<file path="src/rtl/ahblite_master_arb2_if.sv">
// One AHB-lite link: the master modport drives the address/control and write
// data, while the slave modport returns ready and read data.
interface ahblite_master_arb2_if #(
   parameter int AW = 32,
   parameter int DW = 64
);
   logic [AW-1:0] HADDR;
   logic [1:0]    HTRANS;
   logic          HWRITE;
   logic [2:0]    HSIZE;
   logic [DW-1:0] HWDATA;
   logic          HREADY;
   logic [DW-1:0] HRDATA;

   modport master (
      output HADDR, HTRANS, HWRITE, HSIZE, HWDATA,
      input  HREADY, HRDATA
   );

   modport slave (
      input  HADDR, HTRANS, HWRITE, HSIZE, HWDATA,
      output HREADY, HRDATA
   );
endinterface

</file>
<file path="src/rtl/ahblite_master_arb2.sv">
// Two-master AHB-lite arbiter. It merges M0 (instruction fetch) and M1
// (load/store) onto one downstream AHB-lite port. Arbitration is round-robin.
// If a master loses, or the bus is stalled, its address phase is captured in
// a hold register and issued later, and the master is stalled until then.
module ahblite_master_arb2 #(
   parameter int AW = 32,
   parameter int DW = 64
) (
   input  logic                  HCLK,
   input  logic                  HRESET,
   ahblite_master_arb2_if.slave  m0,
   ahblite_master_arb2_if.slave  m1,
   ahblite_master_arb2_if.master sys,
   output logic                  HMASTER
);

   logic [1:0]         in_req;
   logic [1:0][AW-1:0] in_addr;
   logic [1:0]         in_write;
   logic [1:0][2:0]    in_size;

   logic [1:0]         hready_m;
   logic [1:0]         live;
   logic [1:0]         req;
   logic [1:0][AW-1:0] sel_addr;
   logic [1:0]         sel_write;
   logic [1:0][2:0]    sel_size;

   logic [1:0]         pend_q, pend_d;
   logic [1:0][AW-1:0] hold_addr_q, hold_addr_d;
   logic [1:0]         hold_write_q, hold_write_d;
   logic [1:0][2:0]    hold_size_q, hold_size_d;
   logic               dph_v_q, dph_v_d;
   logic               dph_own_q, dph_own_d;
   logic               last_q, last_d;

   logic               gnt_v;
   logic               gnt;
   logic               accept;

   // HTRANS[0] separates NONSEQ from SEQ. Every issued transfer goes out as
   // NONSEQ, so that bit is not needed.
   logic               unused_seq;
   assign unused_seq = m0.HTRANS[0] ^ m1.HTRANS[0];

   assign in_req[0]   = m0.HTRANS[1];
   assign in_req[1]   = m1.HTRANS[1];
   assign in_addr[0]  = m0.HADDR;
   assign in_addr[1]  = m1.HADDR;
   assign in_write[0] = m0.HWRITE;
   assign in_write[1] = m1.HWRITE;
   assign in_size[0]  = m0.HSIZE;
   assign in_size[1]  = m1.HSIZE;

   // Per-master ready, live request detection and attribute source selection.
   // Reset gates the live term so that the bus goes idle while reset is held.
   always_comb begin
      for (int x = 0; x < 2; x++) begin
         hready_m[x] = 1'b1;
         if (pend_q[x])
            hready_m[x] = 1'b0;
         else if (dph_v_q && (dph_own_q == x[0]))
            hready_m[x] = sys.HREADY;
         live[x]      = in_req[x] & hready_m[x] & ~HRESET;
         sel_addr[x]  = pend_q[x] ? hold_addr_q[x]  : in_addr[x];
         sel_write[x] = pend_q[x] ? hold_write_q[x] : in_write[x];
         sel_size[x]  = pend_q[x] ? hold_size_q[x]  : in_size[x];
      end
   end

   assign req    = pend_q | live;
   assign gnt_v  = |req;
   assign gnt    = (req == 2'b11) ? ~last_q : req[1];
   assign accept = gnt_v & sys.HREADY;

   assign sys.HTRANS = gnt_v ? 2'b10 : 2'b00;
   assign sys.HADDR  = gnt_v ? sel_addr[gnt]  : '0;
   assign sys.HWRITE = gnt_v ? sel_write[gnt] : 1'b0;
   assign sys.HSIZE  = gnt_v ? sel_size[gnt]  : 3'd0;
   assign sys.HWDATA = dph_own_q ? m1.HWDATA : m0.HWDATA;
   assign HMASTER    = gnt_v & gnt;

   assign m0.HREADY = hready_m[0];
   assign m1.HREADY = hready_m[1];
   assign m0.HRDATA = sys.HRDATA;
   assign m1.HRDATA = sys.HRDATA;

   // Next state: grant bookkeeping on accept, and capture of live requests
   // that were not accepted.
   always_comb begin
      pend_d       = pend_q;
      hold_addr_d  = hold_addr_q;
      hold_write_d = hold_write_q;
      hold_size_d  = hold_size_q;
      dph_v_d      = dph_v_q;
      dph_own_d    = dph_own_q;
      last_d       = last_q;
      if (accept) begin
         pend_d[gnt] = 1'b0;
         dph_v_d     = 1'b1;
         dph_own_d   = gnt;
         last_d      = gnt;
      end else if (sys.HREADY) begin
         dph_v_d = 1'b0;
      end
      for (int x = 0; x < 2; x++) begin
         if (live[x] && !(accept && (gnt == x[0]))) begin
            pend_d[x]       = 1'b1;
            hold_addr_d[x]  = in_addr[x];
            hold_write_d[x] = in_write[x];
            hold_size_d[x]  = in_size[x];
         end
      end
   end

   // State registers. last resets to 1 so that M0 wins the first tie.
   always_ff @(posedge HCLK or posedge HRESET) begin
      if (HRESET) begin
         pend_q       <= 2'b00;
         hold_addr_q  <= '0;
         hold_write_q <= 2'b00;
         hold_size_q  <= '0;
         dph_v_q      <= 1'b0;
         dph_own_q    <= 1'b0;
         last_q       <= 1'b1;
      end else begin
         pend_q       <= pend_d;
         hold_addr_q  <= hold_addr_d;
         hold_write_q <= hold_write_d;
         hold_size_q  <= hold_size_d;
         dph_v_q      <= dph_v_d;
         dph_own_q    <= dph_own_d;
         last_q       <= last_d;
      end
   end

endmodule

</file>
<file path="src/flat_wrapper.sv">
// flat-port wrapper written by rule: the top's interface ports become plain ports
module ahblite_master_arb2_flat 
#(
   parameter int AW = 32,
   parameter int DW = 64
)
  (HCLK, HRESET, HMASTER, m0_HADDR, m0_HTRANS, m0_HWRITE, m0_HSIZE, m0_HWDATA, m0_HREADY, m0_HRDATA, m1_HADDR, m1_HTRANS, m1_HWRITE, m1_HSIZE, m1_HWDATA, m1_HREADY, m1_HRDATA, sys_HADDR, sys_HTRANS, sys_HWRITE, sys_HSIZE, sys_HWDATA, sys_HREADY, sys_HRDATA);
  ahblite_master_arb2_if #(.AW(AW), .DW(DW)) m0_i ();
  ahblite_master_arb2_if #(.AW(AW), .DW(DW)) m1_i ();
  ahblite_master_arb2_if #(.AW(AW), .DW(DW)) sys_i ();
  input  logic HCLK;
  input  logic HRESET;
  output logic HMASTER;
  input wire logic [$bits(m0_i.HADDR)-1:0] m0_HADDR;
  input wire logic [$bits(m0_i.HTRANS)-1:0] m0_HTRANS;
  input wire logic [$bits(m0_i.HWRITE)-1:0] m0_HWRITE;
  input wire logic [$bits(m0_i.HSIZE)-1:0] m0_HSIZE;
  input wire logic [$bits(m0_i.HWDATA)-1:0] m0_HWDATA;
  output wire logic [$bits(m0_i.HREADY)-1:0] m0_HREADY;
  output wire logic [$bits(m0_i.HRDATA)-1:0] m0_HRDATA;
  input wire logic [$bits(m1_i.HADDR)-1:0] m1_HADDR;
  input wire logic [$bits(m1_i.HTRANS)-1:0] m1_HTRANS;
  input wire logic [$bits(m1_i.HWRITE)-1:0] m1_HWRITE;
  input wire logic [$bits(m1_i.HSIZE)-1:0] m1_HSIZE;
  input wire logic [$bits(m1_i.HWDATA)-1:0] m1_HWDATA;
  output wire logic [$bits(m1_i.HREADY)-1:0] m1_HREADY;
  output wire logic [$bits(m1_i.HRDATA)-1:0] m1_HRDATA;
  output wire logic [$bits(sys_i.HADDR)-1:0] sys_HADDR;
  output wire logic [$bits(sys_i.HTRANS)-1:0] sys_HTRANS;
  output wire logic [$bits(sys_i.HWRITE)-1:0] sys_HWRITE;
  output wire logic [$bits(sys_i.HSIZE)-1:0] sys_HSIZE;
  output wire logic [$bits(sys_i.HWDATA)-1:0] sys_HWDATA;
  input wire logic [$bits(sys_i.HREADY)-1:0] sys_HREADY;
  input wire logic [$bits(sys_i.HRDATA)-1:0] sys_HRDATA;
  assign m0_i.HADDR = m0_HADDR;
  assign m0_i.HTRANS = m0_HTRANS;
  assign m0_i.HWRITE = m0_HWRITE;
  assign m0_i.HSIZE = m0_HSIZE;
  assign m0_i.HWDATA = m0_HWDATA;
  assign m0_HREADY = m0_i.HREADY;
  assign m0_HRDATA = m0_i.HRDATA;
  assign m1_i.HADDR = m1_HADDR;
  assign m1_i.HTRANS = m1_HTRANS;
  assign m1_i.HWRITE = m1_HWRITE;
  assign m1_i.HSIZE = m1_HSIZE;
  assign m1_i.HWDATA = m1_HWDATA;
  assign m1_HREADY = m1_i.HREADY;
  assign m1_HRDATA = m1_i.HRDATA;
  assign sys_HADDR = sys_i.HADDR;
  assign sys_HTRANS = sys_i.HTRANS;
  assign sys_HWRITE = sys_i.HWRITE;
  assign sys_HSIZE = sys_i.HSIZE;
  assign sys_HWDATA = sys_i.HWDATA;
  assign sys_i.HREADY = sys_HREADY;
  assign sys_i.HRDATA = sys_HRDATA;
  ahblite_master_arb2 #(.AW(AW), .DW(DW)) u_core (.HCLK(HCLK), .HRESET(HRESET), .m0(m0_i), .m1(m1_i), .sys(sys_i), .HMASTER(HMASTER));
endmodule
</file>
<file path="config.mk">
export PLATFORM = ihp-sg13g2
export DESIGN_NAME = ahblite_master_arb2_flat
export DESIGN_NICKNAME = d
export VERILOG_FILES = /design/src/rtl/ahblite_master_arb2_if.sv /design/src/rtl/ahblite_master_arb2.sv /design/src/flat_wrapper.sv
export SDC_FILE = /design/constraint.sdc
export NUM_CORES = 1
export LEC_CHECK = 0
export ABC_AREA = 1
export BUFFER_PORTS_ARGS = -buffer_cell sg13g2_buf_4
export CAP_MARGIN = 20
export CORE_ASPECT_RATIO = 1.4
export CORE_MARGIN = 17
export CORE_UTILIZATION = 48
export DETAILED_ROUTE_END_ITERATION = 12
export GPL_TIMING_DRIVEN = 0
export HOLD_SLACK_MARGIN = 0.05
export PLACE_DENSITY = 0.9
export SYNTH_ARGS = -nofsm -noshare
export SYNTH_HDL_FRONTEND = slang
export SYNTH_SLANG_ARGS = --single-unit
</file>
<file path="constraint.sdc">
create_clock -name HCLK -period 3.4 [get_ports HCLK]
set_input_delay 0.34 -clock HCLK [delete_from_list [all_inputs] [get_ports HCLK]]
set_output_delay 0.34 -clock HCLK [all_outputs]
set_load 0.1 [all_outputs]
</file>
* After elaboration in Yosys (flattened, before gate mapping) *
Index checks and enable logic that the tools add are counted.

word-level totals
  register bits = 77
  output and inout bits = 233
  logic and storage cells = 69

cells by class
  order comparisons = 2
  equal/unequal tests = 1
  mux-type cells = 29
  bitwise logic cells = 13
  reductions and logical operators = 13

operators by type and width
  kind                                                 number
  2-to-1 mux 32 bit                                    5
  2-to-1 mux 64 bit                                    1
  2-to-1 mux 1 bit                                     15
  2-to-1 mux 3 bit                                     5
  logical AND 1 bit                                    7
  bitwise AND 1 bit                                    6
  nonzero test 2 bit                                   3
  2-to-1 mux 2 bit                                     2
  NOT 1 bit                                            4
  bitwise AND 2 bit                                    1
  equality test 2 bit (second input constant)          1
  logical NOT 1 bit                                    2
  < comparator 1 x 2 -> 1 bit (second input constant)  1
  NOT 2 bit                                            1
  bitwise OR 2 bit                                     1
  OR reduction 2 bit                                   1
  demux 1 bit (select 1 bit)                           1
  >= comparator 1 bit (second input constant)          1

* Longest topological paths before layout *
Gate-level depths: netlist (run 1).

  depth after elaboration = 17
  gate-level depth with buffers = 12
  gate-level depth less buffers = 9

* Worst setup path after synthesis (run 1) *
No wires, ideal clock.

  path type = input-to-output
  start = input port m0_HTRANS[1]
  end = output port sys_HADDR[11]
  data arrival time = 1.624 ns
  path slack = 1.436 ns
  cell stages on the path = 9
  path through = nor2b_1 > a21oi_2 > nor2_2 > nor2_2 > buf_8 > buf_16 > nor2_1 > a21oi_2 > nor2_1

between the ends
  word-level cells in the longest chain between the ends = 8

ends and longest elaborated chain
  element                                                line                       text
  start, declared                                        flat_wrapper.sv:15         input wire logic [$bits(m0_i.HTRANS)-1:0] m0_HTRANS;
  bitwise AND 1 bit * (2 in series)                      ahblite_master_arb2.sv:64  live[x] = in_req[x] & hready_m[x] & ~HRESET;
  bitwise OR 2 bit *                                     ahblite_master_arb2.sv:71  assign req = pend_q | live;
  equality test 2 bit                                    ahblite_master_arb2.sv:73  assign gnt = (req == 2'b11) ? ~last_q : req[1];
  2-to-1 mux 1 bit                                       ahblite_master_arb2.sv:73
  2-to-1 mux 32 bit (not written as such) (2 in series)  ahblite_master_arb2.sv:77  assign sys.HADDR = gnt_v ? sel_addr[gnt] : '0;
  2-to-1 mux 32 bit *                                    ahblite_master_arb2.sv:77
  end, declared                                          flat_wrapper.sv:28         output wire logic [$bits(sys_i.HADDR)-1:0] sys_HADDR;

Mark *: on every way between the ends. The rest lies on a longest branch, timed or not. The select of a mux whose other input is x is not followed.

* Final worst setup path (run 1) *
  start = register u_core.dph_own_q
  end = output port sys_HADDR[4]

between the ends
  word-level cells in the longest chain between the ends = 12

ends and longest elaborated chain
  element                                                line                        text
  start, declared                                        ahblite_master_arb2.sv:34   logic dph_own_q, dph_own_d;
  start signal, assigned                                 ahblite_master_arb2.sv:132  dph_own_q <= dph_own_d;
  NOT 1 bit                                              ahblite_master_arb2.sv:62   else if (dph_v_q && (dph_own_q == x[0]))
  logical AND 1 bit                                      ahblite_master_arb2.sv:62
  2-to-1 mux 1 bit                                       ahblite_master_arb2.sv:62
  2-to-1 mux 1 bit                                       ahblite_master_arb2.sv:60   if (pend_q[x])
  bitwise AND 1 bit (2 in series)                        ahblite_master_arb2.sv:64
  bitwise OR 2 bit *                                     ahblite_master_arb2.sv:71
  equality test 2 bit                                    ahblite_master_arb2.sv:73
  2-to-1 mux 1 bit                                       ahblite_master_arb2.sv:73
  2-to-1 mux 32 bit (not written as such) (2 in series)  ahblite_master_arb2.sv:77
  2-to-1 mux 32 bit *                                    ahblite_master_arb2.sv:77

Marks and branches as above.

==> metrics.txt, run 1 <==
Final Instance Area=18700 µm²; register area=3770 µm²; # setup viols final=0; placed instance count=1333; Ports=504; minimum clock period=2.59 ns; Detailed Route WL=47.8 mm; worst skew pair latency=0.30 ns; Worst Path Max Fanout=8; antenna viol nets, final=0; max-fanout violation count=1; CTS Buf Count=17; Worst setup EP type=output port; Worst Setup Start Kind=register; failing checks=fanout limit; per-cell routed wire length=35.4 µm; Clock transition at path regs=0.03 ns; core outline area=22700 µm²; synth unique cells=22; crit path kind=reg2out; layout cell share with drive strength beyond 1=41.5%; Initial Util=48.8%; nets=1623; row count=47; pin count of the biggest net entering global routing=17; initial antenna violation count=0; setup ws final=0.808 ns; Ys Warns=1; flops & latches, synth=77; Tap Count=0; via count=7525; dpl ws=0.996 ns; Area Overhead vs Synth=68.5%; first-pass GRT wire length=65.3 mm; Final Hold Violating Endpoints=0; Clock Tree Buf Depth=2; cell count after synthesis=829; GPL Wtd Cong=0.701; CTS H-tree lvls=4; CP required=3.06 ns; relative slew slack=83.4%; Via density=5.56; Worst Hold Margin=0.217 ns; GRT overflow=0; Vert. Die Dim=214 µm; Max IR drop VDD=9.74 mV; multi-input logic area=5270 µm²; Root Driver=buf_8; WP data arrival=2.25 ns; RSZ-0062 raised after global routing=false; setup bufs post-CTS=0; Post-Layout Cell Count=1353; DR iter-0 viols=593; Pleak=454 nW; Num Clock Sinks=77; syn_nets=1100; Hold Path Class=in2reg; post-DP HPWL=43.0 mm; Final Skew=0.00802 ns; Fillers=942; Resized cells post-CTS=0; setup_tns=0 ns; hold-fix buffers at CTS=0; slew of the pin with the lowest slew margin=0.416 ns; Power Density=441 nW/µm²; gr usage total=18.1%; Syn Area/Cell=13.4 µm²; pins over their slew limit=0; TritonRoute pass-1 iters=5; utilization after layout=82.3%; synthesized area=11100 µm²; outcome=finished with violations; Remaining DRCs=0; Max-Cap Viols=0; placed instance area=17900 µm²; Max Freq=386 MHz; Port-buffer cells=436; Die ar.=34700 µm²; post-synthesis sequential area ratio=34.1%; Die Wd=162 µm; via count of the first global-routing pass=7329; CTS tree=done; ANT cells=0; overall power=8.23 mW; final worst-path cycle share=76.2%
-- final cells by class --
class / instances / share of cell area, %
tie: 1 / 0.0389
inverter: 41 / 1.22
timing repair buffer: 504 / 36.6
sequential: 77 / 20.2
buffer: 185 / 9.65
clock buffer: 17 / 4.02
multi-input combinational: 525 / 28.2
clock inverter: 3 / 0.0875
-- cells in the mapped netlist (all sizes together) --
| master | number | area share, % |
|---|---|---|
| inv | 41 | 2.0 |
| nand2b | 2 | 0.16 |
| o21ai | 38 | 3.1 |
| mux2 | 64 | 10 |
| dfrbpq | 77 | 34 |
| and2 | 1 | 0.082 |
| a21o | 1 | 0.11 |
| nand3 | 37 | 3.0 |
| buf | 185 | 16 |
| nand2 | 114 | 8.6 |
| a21oi | 114 | 11 |
| nor2b | 39 | 3.2 |
| tielo | 1 | 0.066 |
| nor2 | 115 | 7.9 |
-- layer usage --
layer   GRT usage [%]  routed length [µm]  vias to the layer above
Metal1              -                   -                     3656
Metal5         0.0722                 188                        -
Metal3           29.4               22600                      353
Metal4           2.15                3480                       10
Metal2           42.5               21500                     3506
-- logic make-up after synthesis --
group | share of synthesized area (%)
compound gates | 14.1
buf+inv | 18.3
flops | 34.1
mux | 10.5
other cells | 0.0655
simple gates | 23.0
-- worst max-delay path, stage by stage (launching register included) --
cell and delay (ns):
dfrbpq_1 0.19, buf_8 0.09, nor2_2 0.07, nand2_2 0.06, a21oi_2 0.15, nor2_2 0.09
nor2_2 0.09, buf_8 0.10, buf_1 0.34, buf_8 0.18, buf_1 0.22, a21oi_2 0.11
nor2_2 0.08, buf_4 0.19
-- flip-flops by register name, summed over array words and instances, names as in the netlist --
| register | flops |
|---|---|
| u_core.dph_own_q | 1 |
| u_core.dph_v_q | 1 |
| u_core.hold_addr_q | 64 |
| u_core.hold_size_q | 6 |
| u_core.hold_write_q | 2 |
| u_core.last_q | 1 |
| u_core.pend_q | 2 |
-- path summary, 6_finish.rpt --
check / startpoint / endpoint / slack, ns / depth (start not counted)
worst max-delay path: u_core.dph_own_q$_DFFE_PP0P_ / sys_HADDR[4] / 0.81 / 13
worst min-delay path: m0_HADDR[29] / u_core.hold_addr_q[29]$_DFFE_PP0P_ / 0.22 / 3
worst max register to register: u_core.pend_q[0]$_DFFE_PP0P_ / u_core.hold_addr_q[5]$_DFFE_PP0P_ / 1.27 / 13
worst min register to register: u_core.hold_addr_q[29]$_DFFE_PP0P_ / u_core.hold_addr_q[29]$_DFFE_PP0P_ / 0.29 / 2
max in group asynchronous: HRESET / u_core.hold_addr_q[9]$_DFFE_PP0P_ / 2.38 / 5
min in group asynchronous: HRESET / u_core.hold_addr_q[29]$_DFFE_PP0P_ / 0.60 / 4
-- where the power goes --
group          total [mW]  internal (mW)  switching, mW
Combinational        5.26           1.65           3.61
Sequential           1.96           1.80          0.166
Clock                1.01          0.706          0.305
Total                8.23           4.15           4.08
-- layout by cell type (no fill, tap or decap), drive strengths merged --
cell / count
buf: 706
nor2: 115
a21oi: 114
nand2: 114
dfrbpq: 77
mux2: 64
inv: 44
nor2b: 39
o21ai: 38
nand3: 37
nand2b: 2
and2: 1
a21o: 1
tielo: 1
Power figures use the tool's default switching activity.
==> inputs of run 2 (changes only) <==
Settings changed: CORE_UTILIZATION 48 to 44, PLACE_DENSITY 0.9 to 0.83.
Clock period 3.4 ns to 2.47 ns, I/O delays scaled along.
==> metrics.txt, run 2 (same netlist as run 1, synthesis figures left out) <==
WL Metal4=3.02 mm (-13%); post-DP HPWL=43.0 mm (about the same); Ports=504 (unchanged); Tap Count=0 (unchanged); slew of the pin with the lowest slew margin=0.389 ns (-0.0270 ns); overall power=11.4 mW (+38%); Detailed Route WL=47.9 mm (+0.18%); first-pass GRT wire length=65.2 mm (about the same); delay-heaviest family, CP=buffers and inverters; outcome=finished with violations; setup_tns=0 ns (unchanged); per-cell routed wire length=35.4 µm (+0.18%); most common cell after layout, fill and taps aside=buf_4; minimum clock period=2.23 ns; CP required=2.22 ns (-0.84 ns); RSZ-0062 raised after global routing=false; GPL Wtd Cong=0.694 (-1.1%); Max Freq=449 MHz; Resized cells post-CTS=1 (+1); antenna viol nets, final=0 (unchanged); Worst setup EP type=output port; Via density=5.55 (-0.27%); row count=49 (+4.3%); r2r setup slk=0.32 ns (-0.95 ns); crit-path cells=buf_8, nor2_2, nand2_2, a21oi_2, nor2_2, nor2_2, buf_8, buf_4, buf_16, buf_1, nor2_1, a21oi_2, nor2_1, buf_4; Critical Path Sink=sys_HADDR[12]; Area Overhead vs Synth=68.6% (about the same); Die Wd=168 µm (+3.5%); via count=7505 (-0.27%); GRT overflow=0 (unchanged); R2R cell count=13 (unchanged); gr usage total=16.9% (-1.2 points); WL Metal3=22.8 mm (+0.86%); Port-buffer cells=436 (unchanged); Crit. path cell count=14 (+1); initial antenna violation count=0 (unchanged); Vert. Die Dim=222 µm (+3.7%); r2r startpoint=u_core.pend_q[0]$_DFFE_PP0P_; CP peak stage delay=0.21 ns (-0.13 ns); Clk pwr share=12.3% (about the same); Pint=5.71 mW (+38%); # setup viols final=0 (unchanged); CTS H-tree lvls=4 (unchanged); Clock transition at path regs=0.03 ns (about the same); Fillers=1176 (+25%); pins over their slew limit=0 (unchanged); relative slew slack=84.5% (+1.1 points); Logic pwr share=64.0% (about the same); layout cell share with drive strength beyond 1=41.8% (+0.22 points); Num Clock Sinks=77 (unchanged); ANT cells=0 (unchanged); Buf+Inv Stages, Crit Path=6 (unchanged); pin count of the biggest net entering global routing=17 (unchanged); register with the most flip-flops=u_core.hold_addr_q; Net Sw Power=5.64 mW (+38%); commonest non-fill, non-tap cells in the layout=446 x buf_4, 220 x buf_1, 103 x nor2_1; max-fanout violation count=1 (unchanged); CTS tree=done; final worst-path cycle share=90.2%; Initial Util=44.8% (-4.0 points); DR iter-0 viols=615 (+3.7%); failing checks=fanout limit; most used cell, CP=nor2_2; worst skew pair latency=0.30 ns (about the same); core outline area=24700 µm² (+9.0%); CTS Buf Count=17 (unchanged); Hold Path Class=in2reg; Final Skew=0.0104 ns (+0.00243 ns); RR Endpoint=u_core.hold_addr_q[6]$_DFFE_PP0P_; biggest regs=u_core.hold_addr_q: 64 flops, u_core.hold_size_q: 6 flops; CP startpoint=u_core.dph_own_q$_DFFE_PP0P_; Final Hold Violating Endpoints=0 (unchanged); Remaining DRCs=0 (unchanged); setup bufs post-CTS=0 (unchanged); Root Driver=buf_8; crit path kind=reg2out; switch share=49.7% (+0.091 points); hold-fix buffers at CTS=0 (unchanged); Worst Path Max Fanout=8 (unchanged); Max IR drop VDD=9.60 mV (-1.4%); Die ar.=37300 µm² (+7.4%); slowest CP cell=buf_1; Worst Hold Margin=0.119 ns (-0.0980 ns); Metal2 WL=21.9 mm (+1.4%); WP data arrival=1.98 ns (-0.27 ns); nets=1623 (unchanged); Pleak=563 nW (+24%); TritonRoute pass-1 iters=5 (unchanged); via count of the first global-routing pass=7073 (-3.5%); max reg flops=64 (unchanged); Power Density=608 nW/µm² (+38%); sequential share of power=23.7% (about the same); Clock Tree Buf Depth=2 (unchanged); Worst Setup Start Kind=register; Max-Cap Viols=0 (unchanged)
-- run 2: cell count changes in the layout (fill, tap and decap cells not counted) --
cell | before | now
buf_4 | 445 | 446
buf_1 | 223 | 220
buf_2 | 7 | 9
-- run 2: layout make-up --
cell class,count,area (µm²),share of cell area (%)
buffer,185,1800,9.65
clock buffer,17,749,4.01
clock inverter,3,16.3,0.0874
inverter,41,227,1.21
multi-input combinational,525,5270,28.2
sequential,77,3770,20.2
tie,1,7.26,0.0389
timing repair buffer,504,6830,36.6
-- run 2: how the worst min path moves through the flow --
stage / start / cells past startpoint / to
2_1_floorplan: u_core.hold_addr_q[25]$_DFFE_PP0P_ / 2 / u_core.hold_addr_q[25]$_DFFE_PP0P_
6_report: m0_HADDR[30] / 3 / u_core.hold_addr_q[30]$_DFFE_PP0P_
3_5_place_dp: u_core.hold_addr_q[24]$_DFFE_PP0P_ / 2 / u_core.hold_addr_q[24]$_DFFE_PP0P_
3_3_place_gp: u_core.hold_addr_q[24]$_DFFE_PP0P_ / 2 / u_core.hold_addr_q[24]$_DFFE_PP0P_
4_1_cts: m0_HADDR[16] / 3 / u_core.hold_addr_q[16]$_DFFE_PP0P_
5_1_grt: m0_HADDR[24] / 3 / u_core.hold_addr_q[24]$_DFFE_PP0P_
-- run 2: power groups by stage --
stage / logic (mW) / registers [mW] / clock network (mW)
after global routing: 7.57 / 2.72 / 1.46
after floorplan: 5.10 / 2.65 / 0
final: 7.26 / 2.69 / 1.40
after detailed placement: 7.22 / 2.69 / 0
after CTS: 7.24 / 2.68 / 1.40
after global placement: 6.98 / 2.68 / 0
-- run 2: per-layer routing --
layer   up-vias  part of all wire (%)  global-route usage, %
Metal5        -                  0.48                      0
Metal1     3659                     -                      -
Metal2     3505                    46                   40.0
Metal3      325                    48                   27.7
Metal4       16                   6.3                   1.62
-- run 2: worst register-to-register path, stage by stage, from the launching register on --
cell and delay (ns):
dfrbpq_1 0.20, buf_4 0.11, buf_1 0.19, a21oi_1 0.11, and2_1 0.10, buf_2 0.09, buf_1 0.20, nand2_2 0.09
buf_8 0.09, buf_1 0.32, buf_16 0.17, buf_1 0.24, nand2_2 0.08, nand2_1 0.04
-- run 2: per-stage QoR --
| stage | area [µm²] | utilization [%] | setup slack (ns) | cells |
|---|---|---|---|---|
| 6_report | 18700 | 75.6 | 0.243 | 1353 |
| 5_1_grt | 18700 | 75.6 | 0.0878 | 1353 |
| 4_1_cts | 18700 | 75.5 | 0.0810 | 1353 |
| 3_5_place_dp | 17900 | 72.4 | 0.116 | 1333 |
| 3_3_place_gp | 17400 | 70.4 | 0.00533 | 1265 |
| 2_1_floorplan | 11100 | - | 0.677 | 829 |
==> inputs of run 3 (changes only) <==
Settings changed: BUFFER_PORTS_ARGS -buffer_cell sg13g2_buf_4 to -buffer_cell sg13g2_buf_2.
==> metrics.txt, run 3 (same netlist as run 1, synthesis figures left out) <==
Worst setup EP type=output port; TritonRoute pass-1 iters=5 (unchanged); Initial Util=44.8% (unchanged); WP data arrival=1.97 ns (about the same); DR iter-0 viols=498 (-19%); CTS H-tree lvls=4 (unchanged); via count of the first global-routing pass=7197 (+1.8%); biggest regs=u_core.hold_addr_q: 64 flops, u_core.hold_size_q: 6 flops; CP required=2.22 ns (about the same); first-pass GRT wire length=63.3 mm (-3.0%); GPL Wtd Cong=0.703 (+1.3%); CTS tree=done; register with the most flip-flops=u_core.hold_addr_q; row count=49 (unchanged); Power Density=665 nW/µm² (+9.4%); ANT cells=0 (unchanged); Max-Cap Viols=0 (unchanged); Pleak=645 nW (+15%); post-DP HPWL=40.9 mm (-4.9%); max reg flops=64 (unchanged); setup_tns=0 ns (unchanged); Ports=504 (unchanged); worst skew pair latency=0.29 ns (about the same); Worst Path Max Fanout=8 (unchanged); Clock Tree Buf Depth=2 (unchanged); RSZ-0062 raised after global routing=false; max-fanout violation count=1 (unchanged); nets=1623 (unchanged); Hold Path Class=in2reg; Max IR drop VDD=16.4 mV (+71%); per-cell routed wire length=34.1 µm (-3.9%); antenna viol nets, final=0 (unchanged); GRT overflow=0 (unchanged); most common cell after layout, fill and taps aside=buf_2; Area Overhead vs Synth=47.4%; Final Skew=0.00618 ns (-0.00427 ns); overall power=10.9 mW (-4.4%); pins over their slew limit=0 (unchanged); Detailed Route WL=46.1 mm (-3.9%); via count=7491 (-0.19%); gr usage total=16.1% (-0.81 points); core outline area=24700 µm² (unchanged); crit path kind=reg2out; Clock transition at path regs=0.03 ns (about the same); minimum clock period=2.22 ns (-0.0109 ns); pin count of the biggest net entering global routing=17 (unchanged); final worst-path cycle share=89.7% (-0.44 points); Final Hold Violating Endpoints=0 (unchanged); relative slew slack=84.4% (about the same); Num Clock Sinks=77 (unchanged); CTS Buf Count=17 (unchanged); Die Wd=168 µm (unchanged); initial antenna violation count=0 (unchanged); Die ar.=37300 µm² (unchanged); slew of the pin with the lowest slew margin=0.391 ns (+0.00140 ns); Tap Count=0 (unchanged); Port-buffer cells=436 (unchanged); Remaining DRCs=0 (unchanged); failing checks=fanout limit; Max Freq=451 MHz (+0.49%); Worst Setup Start Kind=register; layout cell share with drive strength beyond 1=41.7% (-0.074 points); hold-fix buffers at CTS=0 (unchanged); Via density=5.54 (-0.19%); commonest non-fill, non-tap cells in the layout=440 x buf_2, 221 x buf_1, 103 x nor2_1; outcome=finished with violations; Vert. Die Dim=222 µm (unchanged); setup bufs post-CTS=0 (unchanged); # setup viols final=0 (unchanged); Root Driver=buf_8
## run 3: through the flow
step	worst slack [ns]	util, %	instance area [µm²]	instances	hold slack, ns
2_1_floorplan	0.677	-	11100	829	0.266
3_3_place_gp	0.000135	60.8	15000	1265	0.275
3_5_place_dp	0.134	62.8	15500	1333	0.281
4_1_cts	0.0842	65.9	16300	1353	0.105
5_1_grt	0.0843	66.0	16300	1353	0.101
6_report	0.254	66.0	16300	1353	0.129
## run 3: power by group
part,internal [mW],switching (mW)
Combinational,1.83,4.94
Sequential,2.47,0.220
Clock,0.972,0.429
Total,5.27,5.58
## run 3: final cells by class
cell class,instances,area (µm²)
Clock inverter,3,16.3
Tie cell,1,7.26
Fill cell,1343,8400
Multi-Input combinational cell,525,5270
Clock buffer,17,749
Timing Repair Buffer,504,4480
Buffer,185,1800
Inverter,41,227
Sequential cell,77,3770
## run 3: timing repair
action                     4_1_cts  5_1_grt
pin swaps                        0        0
gates resized for setup          1        6
setup endpoints to repair       20       12
## run 3: routing by layer
metal / routed length, µm / share of wire [%] / global-route usage [%] / up-vias
Metal3: 21900 / 48 / 26.2 / 316
Metal4: 3260 / 7.1 / 1.93 / 8
Metal1: - / - / - / 3660
Metal2: 20700 / 45 / 38.0 / 3507
Metal5: 150 / 0.33 / 0 / -
## run 3: worst max-delay path, cell delays in order, from the launching register on
cell,delay (ns)
dfrbpq_1,0.18
buf_8,0.08
nor2_2,0.06
nand2_2,0.05
a21oi_2,0.15
nor2_2,0.09
nor2_2,0.09
buf_8,0.10
buf_4,0.17
buf_16,0.11
buf_1,0.18
a21oi_1,0.14
nor2_1,0.08
buf_4,0.18
## run 3: path summary, 6_finish.rpt
path                                                    startpoint                                  to  slack (ns)  cells past startpoint
worst max-delay path                  u_core.dph_own_q$_DFFE_PP0P_                       sys_HADDR[28]        0.25                     13
worst min-delay path                                   m0_HADDR[8]   u_core.hold_addr_q[8]$_DFFE_PP0P_        0.13                      3
min in group asynchronous                                   HRESET  u_core.hold_addr_q[30]$_DFFE_PP0P_        0.39                      3
max in group asynchronous                                   HRESET  u_core.hold_addr_q[37]$_DFFE_PP0P_        1.41                      5
worst min register to register  u_core.hold_addr_q[13]$_DFFE_PP0P_  u_core.hold_addr_q[13]$_DFFE_PP0P_        0.29                      2
worst max register to register        u_core.pend_q[0]$_DFFE_PP0P_   u_core.hold_addr_q[2]$_DFFE_PP0P_        0.32                     13
